--- config.mk ---
export PLATFORM = ihp-sg13g2
export DESIGN_NAME = dp_job_controller
export DESIGN_NICKNAME = d
export VERILOG_FILES = /design/src/rtl/dp_ctrl_pkg.sv /design/src/rtl/dp_watchdog.sv /design/src/rtl/dp_job_controller.sv
export SDC_FILE = /design/constraint.sdc
export NUM_CORES = 1
export LEC_CHECK = 0
export ABC_AREA = 1
export BUFFER_PORTS_ARGS = -buffer_cell sg13g2_buf_2
export CORE_UTILIZATION = 25
export DETAILED_ROUTE_END_ITERATION = 7
export PLACE_DENSITY = 0.54
export SYNTH_ARGS = -nofsm -noshare
export SYNTH_HDL_FRONTEND = slang
export SYNTH_SLANG_ARGS = --single-unit
--- constraint.sdc ---
create_clock -name clk -period 1.35 [get_ports clk]
set_input_delay 0.135 -clock clk [delete_from_list [all_inputs] [get_ports clk]]
set_output_delay 0.135 -clock clk [all_outputs]
set_load 0.01 [all_outputs]
--- src/rtl/dp_ctrl_pkg.sv ---
// Shared types for the dot-product job controller: FSM state encoding and
// job completion status codes.
package dp_ctrl_pkg;

  typedef enum logic [2:0] {
    S_IDLE  = 3'd0,
    S_READ  = 3'd1,
    S_LOAD  = 3'd2,
    S_START = 3'd3,
    S_WAIT  = 3'd4,
    S_WRITE = 3'd5,
    S_DONE  = 3'd6
  } state_t;

  localparam logic [1:0] ERR_OK      = 2'b00;
  localparam logic [1:0] ERR_TIMEOUT = 2'b01;
  localparam logic [1:0] ERR_ABORT   = 2'b10;

endpackage

--- src/rtl/dp_watchdog.sv ---
// Per-element engine watchdog: counts enabled cycles since the last clear and
// flags expiry on the TIMEOUT-th enabled cycle.
module dp_watchdog #(
  parameter int TIMEOUT = 64
) (
  input  logic clk,
  input  logic rst_n,
  input  logic i_clear,
  input  logic i_en,
  output logic o_expired
);

  localparam int CW = (TIMEOUT < 2) ? 1 : $clog2(TIMEOUT + 1);

  logic [CW-1:0] r_cnt;

  // Expiry includes the current enabled cycle, so exactly TIMEOUT cycles elapse.
  assign o_expired = i_en && (r_cnt == CW'(TIMEOUT - 1));

  always_ff @(posedge clk or negedge rst_n) begin
    if (!rst_n) begin
      r_cnt <= '0;
    end else if (i_clear) begin
      r_cnt <= '0;
    end else if (i_en && !o_expired) begin
      r_cnt <= r_cnt + CW'(1);
    end
  end

endmodule

--- src/rtl/dp_job_controller.sv ---
// Job sequencer for the dot-product datapath: per element it reads both
// operands, launches the engine, waits for completion and writes the result.
module dp_job_controller
  import dp_ctrl_pkg::*;
#(
  parameter int DATA_WIDTH   = 32,
  parameter int ADDR_WIDTH   = 5,
  parameter int RESULT_WIDTH = 16,
  parameter int CNT_WIDTH    = 6,
  parameter int TIMEOUT      = 64
) (
  input  logic                    clk,
  input  logic                    rst_n,
  // Command handshake: a job is accepted in a cycle where cmd_valid && cmd_ready.
  input  logic                    cmd_valid,
  output logic                    cmd_ready,
  input  logic [ADDR_WIDTH-1:0]   cmd_src1,
  input  logic [ADDR_WIDTH-1:0]   cmd_src2,
  input  logic [ADDR_WIDTH-1:0]   cmd_dst,
  input  logic [CNT_WIDTH-1:0]    cmd_count,
  input  logic                    abort,
  output logic                    rd_en1,
  output logic                    rd_en2,
  output logic [ADDR_WIDTH-1:0]   rd_addr1,
  output logic [ADDR_WIDTH-1:0]   rd_addr2,
  input  logic [DATA_WIDTH-1:0]   rd_data1,
  input  logic [DATA_WIDTH-1:0]   rd_data2,
  output logic                    eng_start,
  output logic [DATA_WIDTH-1:0]   eng_a,
  output logic [DATA_WIDTH-1:0]   eng_b,
  input  logic                    eng_done,
  input  logic [RESULT_WIDTH-1:0] eng_result,
  output logic                    wr_en,
  output logic [ADDR_WIDTH-1:0]   wr_addr,
  output logic [DATA_WIDTH-1:0]   wr_data,
  output logic                    busy,
  output logic                    job_done,
  output logic [1:0]              job_err,
  output logic [CNT_WIDTH-1:0]    elems_done,
  output logic [2:0]              dbg_state
);

  state_t                  r_state, w_state_nxt;
  logic [ADDR_WIDTH-1:0]   r_src1, r_src2, r_dst;
  logic [CNT_WIDTH-1:0]    r_count, r_idx, r_elems;
  logic [DATA_WIDTH-1:0]   r_eng_a, r_eng_b;
  logic [RESULT_WIDTH-1:0] r_result;
  logic [1:0]              r_err, w_err_nxt;
  logic                    w_accept, w_last, w_wd_clear, w_wd_en, w_wd_expired;

  assign w_last = (r_idx + CNT_WIDTH'(1)) == r_count;

  dp_watchdog #(.TIMEOUT(TIMEOUT)) u_watchdog (
    .clk       (clk),
    .rst_n     (rst_n),
    .i_clear   (w_wd_clear),
    .i_en      (w_wd_en),
    .o_expired (w_wd_expired)
  );

  always_ff @(posedge clk or negedge rst_n) begin
    if (!rst_n) begin
      r_state <= S_IDLE;
      r_err   <= ERR_OK;
    end else begin
      r_state <= w_state_nxt;
      r_err   <= w_err_nxt;
    end
  end

  always_comb begin
    w_state_nxt = r_state;
    w_err_nxt   = r_err;
    w_accept    = 1'b0;
    w_wd_clear  = 1'b0;
    w_wd_en     = 1'b0;
    cmd_ready   = 1'b0;
    rd_en1      = 1'b0;
    rd_en2      = 1'b0;
    eng_start   = 1'b0;
    wr_en       = 1'b0;
    job_done    = 1'b0;
    case (r_state)
      S_IDLE: begin
        cmd_ready = 1'b1;
        if (cmd_valid) begin
          w_accept    = 1'b1;
          w_err_nxt   = ERR_OK;
          w_state_nxt = (cmd_count == '0) ? S_DONE : S_READ;
        end
      end
      S_READ: begin
        rd_en1      = 1'b1;
        rd_en2      = 1'b1;
        w_state_nxt = S_LOAD;
      end
      S_LOAD:  w_state_nxt = S_START;
      S_START: begin
        eng_start   = 1'b1;
        w_wd_clear  = 1'b1;
        w_state_nxt = S_WAIT;
      end
      S_WAIT: begin
        w_wd_en = 1'b1;
        if (w_wd_expired) begin
          w_err_nxt   = ERR_TIMEOUT;
          w_state_nxt = S_DONE;
        end else if (eng_done) begin
          w_state_nxt = S_WRITE;
        end
      end
      S_WRITE: begin
        wr_en       = 1'b1;
        w_state_nxt = w_last ? S_DONE : S_READ;
      end
      S_DONE: begin
        job_done    = 1'b1;
        w_state_nxt = S_IDLE;
      end
      default: w_state_nxt = S_IDLE;
    endcase
    // Abort overrides every in-job transition; a write in flight this cycle still lands.
    if (abort && (r_state inside {S_READ, S_LOAD, S_START, S_WAIT, S_WRITE})) begin
      w_err_nxt   = ERR_ABORT;
      w_state_nxt = S_DONE;
    end
  end

  always_ff @(posedge clk or negedge rst_n) begin
    if (!rst_n) begin
      r_src1   <= '0;
      r_src2   <= '0;
      r_dst    <= '0;
      r_count  <= '0;
      r_idx    <= '0;
      r_elems  <= '0;
      r_eng_a  <= '0;
      r_eng_b  <= '0;
      r_result <= '0;
    end else begin
      if (w_accept) begin
        r_src1  <= cmd_src1;
        r_src2  <= cmd_src2;
        r_dst   <= cmd_dst;
        r_count <= cmd_count;
        r_idx   <= '0;
        r_elems <= '0;
      end
      if (r_state == S_LOAD) begin
        r_eng_a <= rd_data1;
        r_eng_b <= rd_data2;
      end
      if ((r_state == S_WAIT) && eng_done) begin
        r_result <= eng_result;
      end
      if (r_state == S_WRITE) begin
        r_elems <= r_elems + CNT_WIDTH'(1);
        if (!w_last) r_idx <= r_idx + CNT_WIDTH'(1);
      end
    end
  end

  // Addresses wrap naturally modulo 2^ADDR_WIDTH.
  assign rd_addr1   = r_src1 + r_idx[ADDR_WIDTH-1:0];
  assign rd_addr2   = r_src2 + r_idx[ADDR_WIDTH-1:0];
  assign wr_addr    = r_dst + r_idx[ADDR_WIDTH-1:0];
  assign wr_data    = DATA_WIDTH'(r_result);
  assign eng_a      = r_eng_a;
  assign eng_b      = r_eng_b;
  assign busy       = (r_state != S_IDLE);
  assign job_err    = r_err;
  assign elems_done = r_elems;
  assign dbg_state  = r_state;

endmodule
==> results.toml, run 1 <==
[grt]
grt_first_pass_wirelength_microns = 38700
grt_overflow_total = 0
track_usage = 0.0605
grt_pass1_vias = 5207
grt_antenna_before_repair = 0
grt_max_degree = 17

[yosys]
yosysTopAreaCell = "dfrbpq_1"
synth_warnings = 1
netlist_instances = 498
ys.flop_type = "dfrbpq_1"
yosys.area.top_type_share = 0.593
ys_ff_latch = 125
ys_top_cells_by_count = "dfrbpq_1, mux2_1, nand2_1, inv_1, nor2_1"
synth.most_common_cell = "dfrbpq_1"
netlist_area_sq_um = 10300
yosysUniqueCellTypes = 27
yosysSeqAreaShare = 0.593
yosys-top-cells-area = "dfrbpq_1, mux2_1, nand2_1, xor2_1, nor2_1"
synth.avg_cell_area_sq_um = 20.7

[sta]
finClkSkew_ns = 0.00782
fin_ws_ns = -0.131
worstMarginPinSlew_ns = 0.360
min_period_ns = 1.48
slew_violations = 0
hold_viol_final = 0
slew_headroom = 0.856
period_share = 1.10
drv_fanout = 1
fin_hold_ws_ns = 0.0179
rsz0062_at_grt = "yes"
fmax_ghz = 0.675
setup_viol = 5

[critical_path]
crit_arrival_ns = 1.35
path_cells = "xor2_1 -> inv_1 -> o21ai_1 -> nand2_1 -> o21ai_1 -> nand2_1 -> o21ai_1 -> xnor2_1 -> buf_2"
end_kind = "output port"
crit_required_ns = 1.22
path_max_fanout = 4
cp-start-kind = "flip-flop"
crit_top_cell = "o21ai_1"
cp_slowest_stage_delay_ns = 0.20
criticalPathCategory = "flip-flop to output port"
slowest_stage = "dfrbpq_2"

[placement]
place_ws_ns = 0.0426
gp_congestion = 0.567
portBuffers = 218
dp_hpwl_microns = 19500

[cells_and_area]
fin_nets = 1027
antennaDiodeCount = 0
finish.utilization = 0.394
nFillCells = 2451
syn2layout_area_growth_pct = 54.8
drive_gt1_frac = 0.345

[floorplan]
die_h_microns = 238
nWellTaps = 0
fp.dieW_microns = 238
fp.coreArea_sq_um = 40600
start_util = 0.254
pin_count = 235
rows = 53
die_area_sq_um = 56700

[route]
wl_metal4_microns = 382
drt-metal2-wl_microns = 14300
via_count = 4794
route.detailed.drc = 0
top_layer = "Metal4"
wl_microns = 26300
wl_per_cell_microns = 28.5
drt_iter0_markers = 213
wl_metal3_microns = 11600
antenna_left = 0
viasPerCell = 5.20
dr.pass1.iters = 4

[job]
max_cap_viol_count = 0

[clock_network]
clkLatencyLatePin_ns = 0.37
path_clk_slew_ns = 0.02
clock-sinks = 125
cts_buffers = 49
cts-root-buf = "buf_8"
htree_levels = 5
clock_path_buffers = 3
cts_tree = "done"

[power_and_ir_drop]
power_density_nw_per_um2 = 1190
p_leak_nw = 1690
vdd_drop_max_v = 0.0208

[outcome]
violations = "max-fanout violations, negative setup slack"
status = "complete, but fails checks"

[worst_hold_path]
hold_path_class = "primary input to flip-flop"
state kept, by name, indices dropped and copies added (netlist names):
| name | flops |
|---|---|
| elems_done | 6 |
| eng_a | 32 |
| r_count | 6 |
| eng_b | 32 |
| u_watchdog.r_cnt | 7 |
| r_result | 16 |
| r_dst | 5 |
| r_src2 | 5 |
| job_err | 2 |
| r_src1 | 5 |
| dbg_state | 3 |
| r_idx | 6 |
logic make-up after synthesis:
logic type / Yosys count / synth area share
simple gates: 131 / 0.108
flops: 125 / 0.593
mux: 92 / 0.162
buf+inv: 74 / 0.0540
compound gates: 46 / 0.0411
xor+xnor: 29 / 0.0408
other cells: 1 / 0.000703
final cells by class:
class | instances | area, sq um | area share
flip-flops and latches | 125 | 6140 | 0.384
repair buffers | 393 | 4320 | 0.270
multi-input cells | 298 | 3670 | 0.230
clock buffers | 49 | 1500 | 0.0942
inverters | 38 | 210 | 0.0132
tie cells | 16 | 116 | 0.00727
clock inverters | 3 | 16.3 | 0.00102
final timing paths:
kind	from	to	slack, ns	depth (start not counted)
setup reg to reg	r_idx[1]	r_idx[2]	0.04	11
hold / removal	abort	job_err[0]	0.02	4
min in group asynchronous	rst_n	eng_b[3]	0.04	1
max in group asynchronous	rst_n	r_result[3]	0.79	3
setup / recovery	r_idx[1]	rd_addr2[4]	-0.13	9
hold reg to reg	u_watchdog.r_cnt[1]	u_watchdog.r_cnt[1]	0.30	2
critical path: cells and delay by family, from the launching register on:
| family | cells | cell delay [ns] |
|---|---|---|
| buffers and inverters | 2 | 0.14 |
| AOI/OAI and AO/OA | 3 | 0.25 |
| and+or+nand+nor | 2 | 0.16 |
| DFF | 1 | 0.20 |
| xor gates and xnor gates | 2 | 0.23 |
power by group:
group	internal, mW	switching, mW
logic	3.22	2.75
registers	7.50	0.664
clock network	3.51	1.42
total	14.2	4.83
cell usage in the layout, fill, tap and decap left out, types with 3 or more instances in the layout:
cell type,n
buf_2,227
dfrbpq_1,118
dlygate4sd3_1,102
mux2_1,92
buf_1,55
nand2_1,43
buf_8,40
inv_1,39
nor2_1,26
o21ai_1,23
nand3_1,19
a21oi_1,19
xor2_1,17
tielo,16
buf_16,16
nand2_2,14
xnor2_1,12
nand3b_1,7
dfrbpq_2,7
nor2_2,6
nand2b_1,6
nor3_1,3
layer usage:
layer / track usage / vias to the layer above
Metal2: 0.150 / 2173
Metal3: 0.0972 / 42
Metal5: 0 / -
Metal4: 0 / 0
Metal1: - / 2579
metrics by stage:
| step | total power [mW] | TNS [ns] | instances | cell area, sq um |
|---|---|---|---|---|
| after floorplan | 11.4 | 0 | 513 | 10400 |
| after global placement | 13.8 | 0 | 752 | 12600 |
| after detailed placement | 13.8 | 0 | 752 | 12600 |
| after CTS | 19.2 | -0.628 | 915 | 15900 |
| after global routing | 20.1 | -1.98 | 922 | 16000 |
| final | 19.1 | -0.431 | 922 | 16000 |
repair_timing:
| item | in CTS | in global routing |
|---|---|---|
| hold endpoints to repair | 102 | 0 |
| hold buffers | 102 | 0 |
| setup endpoints to repair | 10 | 43 |
| resized for setup | 15 | 15 |
| setup buffers | 9 | 8 |
| pin swaps | 6 | 9 |
No activity file was read; power rests on OpenSTA's default activity.
==> run 2: changes to the inputs <==
==> constraint.sdc (replaced) <==
create_clock -name clk -period 1.35 [get_ports clk]
set_input_delay 0.135 -clock clk [delete_from_list [all_inputs] [get_ports clk]]
set_output_delay 0.135 -clock clk [all_outputs]
set_load 0.1 [all_outputs]
==> run 2 against run 1 <==
  * The run still ends with max-fanout violations, negative setup slack unresolved
  * Power increased by 42%
  * Hold slack improved by 0.079 ns
  * Critical endpoint unchanged
  * Register-to-register slack got worse by 0.18 ns
  * Largest power group is now combinational cells
  * Wire length increased by 1.3%
  * Die area unchanged
  * Global-route usage increased by 0.075 points
  * Via count increased by 1.7%
  * Flip-flop and latch count unchanged
  * Utilization increased by 1.3 points
  * Clock power about the same
  * Maximum frequency decreased by 11%
  * Final cell count increased by 1.5%
  * Largest cell class unchanged
==> results.toml, run 2 (same netlist as run 1, synthesis figures left out) <==
[sta]
finClkSkew_ns = 0.00497
drv_fanout = 1
fmax_ghz = 0.603
fin_ws_ns = -0.309
rsz0062_at_grt = "yes"
min_period_ns = 1.66
slew_violations = 0
tns_ns = -2.64
worstMarginPinSlew_ns = 0.249
hold_viol_final = 0
period_share = 1.23
setup_viol = 19
slew_headroom = 0.901

[critical_path]
cp-start-kind = "flip-flop"
criticalPathCategory = "flip-flop to output port"
path_max_fanout = 4
ff2ff_path_depth = 15
end_kind = "output port"
crit_arrival_ns = 1.52
crit_required_ns = 1.22

[grt]
grt_antenna_before_repair = 0
grt_max_degree = 17
track_usage = 0.0613
grt_pass1_vias = 5395
grt_first_pass_wirelength_microns = 39400
grt_overflow_total = 0

[clock_network]
htree_levels = 5
clock_path_buffers = 3
clock-sinks = 125
path_clk_slew_ns = 0.02
clkLatencyLatePin_ns = 0.37
cts_tree = "done"
cts_buffers = 49
cts-root-buf = "buf_8"

[cells_and_area]
layout_commonest_cell = "buf_2"
drive_gt1_frac = 0.377
fin_nets = 1039
seqCellArea_sq_um = 6140
layout.cells.non_filler = 936
layout_common_cells = "buf_2, dfrbpq_1, dlygate4sd3_1, mux2_1, buf_1"
design_area_sq_um = 16500
nFillCells = 2392
multi_input_area_sq_um = 3770
syn2layout_area_growth_pct = 59.8
antennaDiodeCount = 0

[placement]
place_area_sq_um = 12800
gp_congestion = 0.558
portBuffers = 218
dp_cells = 751
dp_hpwl_microns = 19000
place_ws_ns = 0.0238

[route]
route.detailed.drc = 0
wl_per_cell_microns = 28.4
wl_microns = 26600
antenna_left = 0
viasPerCell = 5.21
drt_iter0_markers = 157
dr.pass1.iters = 4
via_count = 4875

[floorplan]
pin_count = 235
fp.dieW_microns = 238
start_util = 0.254
nWellTaps = 0
rows = 53
die_area_sq_um = 56700
die_h_microns = 238
fp.coreArea_sq_um = 40600

[outcome]
violations = "max-fanout violations, negative setup slack"
status = "complete, but fails checks"

[power_and_ir_drop]
p_leak_nw = 1670
total_power_mw = 27.1
vdd_drop_max_v = 0.0236
power_density_nw_per_um2 = 1650

[worst_hold_path]
worstHoldPathCells = 4
hold_path_class = "primary input to flip-flop"

[job]
max_cap_viol_count = 0
[run 2: area by class of cell]
| class | count | share of cell area |
|---|---|---|
| Clock buffer | 51 | 0.0921 |
| Multi-Input combinational cell | 298 | 0.229 |
| Sequential cell | 125 | 0.372 |
| Tie cell | 16 | 0.00704 |
| Timing Repair Buffer | 405 | 0.285 |
| Clock inverter | 3 | 0.000990 |
| Inverter | 38 | 0.0138 |
[run 2: worst max-delay path, cell delays in order, from the launching register on]
cell and delay, ns:
dfrbpq_2 0.21, xor2_1 0.13, inv_1 0.05, o21ai_1 0.13, nand2_1 0.08, o21ai_1 0.08, nand2_1 0.09, o21ai_1 0.06
xnor2_1 0.19, buf_16 0.14
[run 2: through the flow]
stage           util  hold slack [ns]
4_1_cts        0.402           0.0150
2_1_floorplan      -            0.232
5_1_grt        0.406           0.0663
3_5_place_dp   0.316            0.285
6_report       0.406           0.0966
3_3_place_gp   0.316            0.281
[run 2: what timing repair did]
action | in CTS | in global routing
resized for setup | 29 | 21
hold endpoints to repair | 102 | 1
hold buffers | 102 | 1
setup endpoints to repair | 13 | 27
pin swaps | 16 | 18
setup buffers | 21 | 14
[run 2: final timing paths]
check	startpoint	to	slack (ns)
min	eng_done	dbg_state[1]	0.1
max	r_idx[1]	rd_addr2[4]	-0.31
min reg2reg	u_watchdog.r_cnt[2]	u_watchdog.r_cnt[2]	0.29
max in group asynchronous	rst_n	eng_a[0]	0.80
max reg2reg	r_idx[1]	r_idx[5]	-0.14
min in group asynchronous	rst_n	u_watchdog.r_cnt[3]	0.21
[run 2: power breakdown]
group	total, mW	switching (mW)	internal [mW]
clock	4.97	1.44	3.53
sequential	8.20	0.697	7.50
combinational	14.0	9.50	4.48
total	27.1	11.6	15.5
[run 2: per-layer routing]
layer / vias up / track usage / wire, microns
Metal1: 2608 / - / -
Metal2: 2222 / 0.153 / 14700
Metal3: 45 / 0.0981 / 11700
Metal4: 0 / 0 / 239
Metal5: - / 0 / 0
==> run 3: changes to the inputs <==
--- a/config.mk
+++ b/config.mk
@@ -6,7 +6,7 @@
 export NUM_CORES = 1
 export LEC_CHECK = 0
 export ABC_AREA = 1
-export BUFFER_PORTS_ARGS = -buffer_cell sg13g2_buf_2
+export BUFFER_PORTS_ARGS = -buffer_cell sg13g2_buf_1
 export CORE_UTILIZATION = 25
 export DETAILED_ROUTE_END_ITERATION = 7
 export PLACE_DENSITY = 0.54
==> run 3 against run 2 <==
  * The run still ends with max-fanout violations, negative setup slack unresolved
  * Final cell count shrank 0.75%
  * Highest routed layer unchanged
  * Die area is the same
  * Clock power is essentially flat
  * Sequential share of layout area grew 1.3 points
  * Power shrank 3.6%
  * Maximum frequency grew 2.5%
  * Register-to-register slack gained 0.13 ns
  * Sequential power is essentially flat
  * Clock skew grew 0.016 ns
==> results.toml, run 3 (same netlist as run 1, synthesis figures left out) <==
[floorplan]
fp.coreArea_sq_um = 40600
nWellTaps = 0
fp.dieW_microns = 238
rows = 53
start_util = 0.254
die_h_microns = 238
die_area_sq_um = 56700
pin_count = 235

[cells_and_area]
multi_input_area_sq_um = 3760
finish.utilization = 0.393
layout_commonest_cell = "buf_1"
fin_nets = 1031
antennaDiodeCount = 0
layout_common_cells = "buf_1, dfrbpq_1, dlygate4sd3_1, mux2_1, buf_8"
nFillCells = 2457
design_area_sq_um = 15900
syn2layout_area_growth_pct = 54.4
layout.cells.non_filler = 929
drive_gt1_frac = 0.153
seqCellArea_sq_um = 6130

[route]
drt_iter0_markers = 167
wl_metal4_microns = 418
antenna_left = 0
viasPerCell = 5.18
wl_per_cell_microns = 27.2
route.detailed.drc = 0
drt-metal2-wl_microns = 13600
wl_microns = 25300
dr.pass1.iters = 4
wl_metal3_microns = 11300
via_count = 4814

[grt]
grt_antenna_before_repair = 0
grt_overflow_total = 0
track_usage = 0.0594
grt_pass1_vias = 5323
grt_max_degree = 17
grt_first_pass_wirelength_microns = 38400

[critical_path]
crit_required_ns = 1.22
slowest_stage = "dfrbpq_1"
startpoint = "r_idx[2]"
cp-start-kind = "flip-flop"
path_max_fanout = 5
crit_arrival_ns = 1.48
cp_slowest_stage_delay_ns = 0.22
end_kind = "output port"
criticalPathCategory = "flip-flop to output port"
reg2reg_slack_ns = -0.01
path_cells = "buf_1 -> xor2_1 -> nand2_1 -> o21ai_1 -> nand2_1 -> o21ai_1 -> xnor2_1 -> buf_8"
rr_startpoint = "r_idx[1]"

[clock_network]
cts_buffers = 49
path_clk_slew_ns = 0.02
cts_tree = "done"
htree_levels = 5
clock_path_buffers = 3
cts-root-buf = "buf_8"
clkLatencyLatePin_ns = 0.38
clock-sinks = 125

[outcome]
status = "complete, but fails checks"
violations = "max-fanout violations, negative setup slack"

[sta]
fin_ws_ns = -0.268
fin_hold_ws_ns = 0.0277
setup_viol = 12
drv_fanout = 1
period_share = 1.20
fmax_ghz = 0.618
worstMarginPinSlew_ns = 0.461
finClkSkew_ns = 0.0208
slew_violations = 0
tns_ns = -1.44
slew_headroom = 0.816
min_period_ns = 1.62
hold_viol_final = 0
rsz0062_at_grt = "yes"

[placement]
place_area_sq_um = 12500
dp_cells = 759
gp_congestion = 0.563
dp_hpwl_microns = 18800
place_ws_ns = 0.0602
portBuffers = 218

[power_and_ir_drop]
vdd_drop_max_v = 0.0201
power_density_nw_per_um2 = 1640
total_power_mw = 26.2
p_leak_nw = 1680

[worst_hold_path]
hold_path_class = "primary input to flip-flop"
min-delay-start = "cmd_count[5]"

[job]
max_cap_viol_count = 0
==> run 3: area by class of cell <==
| class | count | area share |
|---|---|---|
| multi-input combinational | 298 | 0.236 |
| sequential | 125 | 0.385 |
| inverter | 38 | 0.0142 |
| tie | 16 | 0.00729 |
| timing repair buffer | 397 | 0.261 |
| clock inverter | 3 | 0.00102 |
| clock buffer | 52 | 0.0958 |
==> run 3: critical path, delay by kind of cell (launching register included) <==
family	cells	cell delay [ns]
AO/OA/AOI/OAI	2	0.13
XOR/XNOR	2	0.30
buffers and inverters	2	0.29
flip-flops	1	0.22
AND/OR/NAND/NOR	2	0.17
==> run 3: path summary, 6_finish.rpt <==
| check | endpoint | depth (start not counted) |
|---|---|---|
| min reg2reg | u_watchdog.r_cnt[4] | 2 |
| min | r_count[5] | 3 |
| max reg2reg | r_idx[0] | 12 |
| min in group asynchronous | eng_a[22] | 2 |
| max in group asynchronous | eng_a[12] | 3 |
| max | rd_addr1[4] | 8 |
==> run 3: what timing repair did <==
item,CTS,global route
setup buffers,5,10
hold endpoints to repair,100,0
gates resized for setup,6,21
pin swaps,7,17
hold buffers,100,0
endpoints found under the setup margin,11,28
==> run 3: power breakdown <==
group,switching (mW),internal [mW]
Sequential,0.677,7.49
Clock,1.42,3.54
Combinational,9.32,3.72
==> run 3: layer usage <==
| metal | share of wire | global-route usage | vias to the layer above |
|---|---|---|---|
| Metal1 | - | - | 2591 |
| Metal2 | 0.54 | 0.146 | 2179 |
| Metal3 | 0.45 | 0.0951 | 44 |
| Metal4 | 0.017 | 0.00152 | 0 |
| Metal5 | 0 | 0 | - |
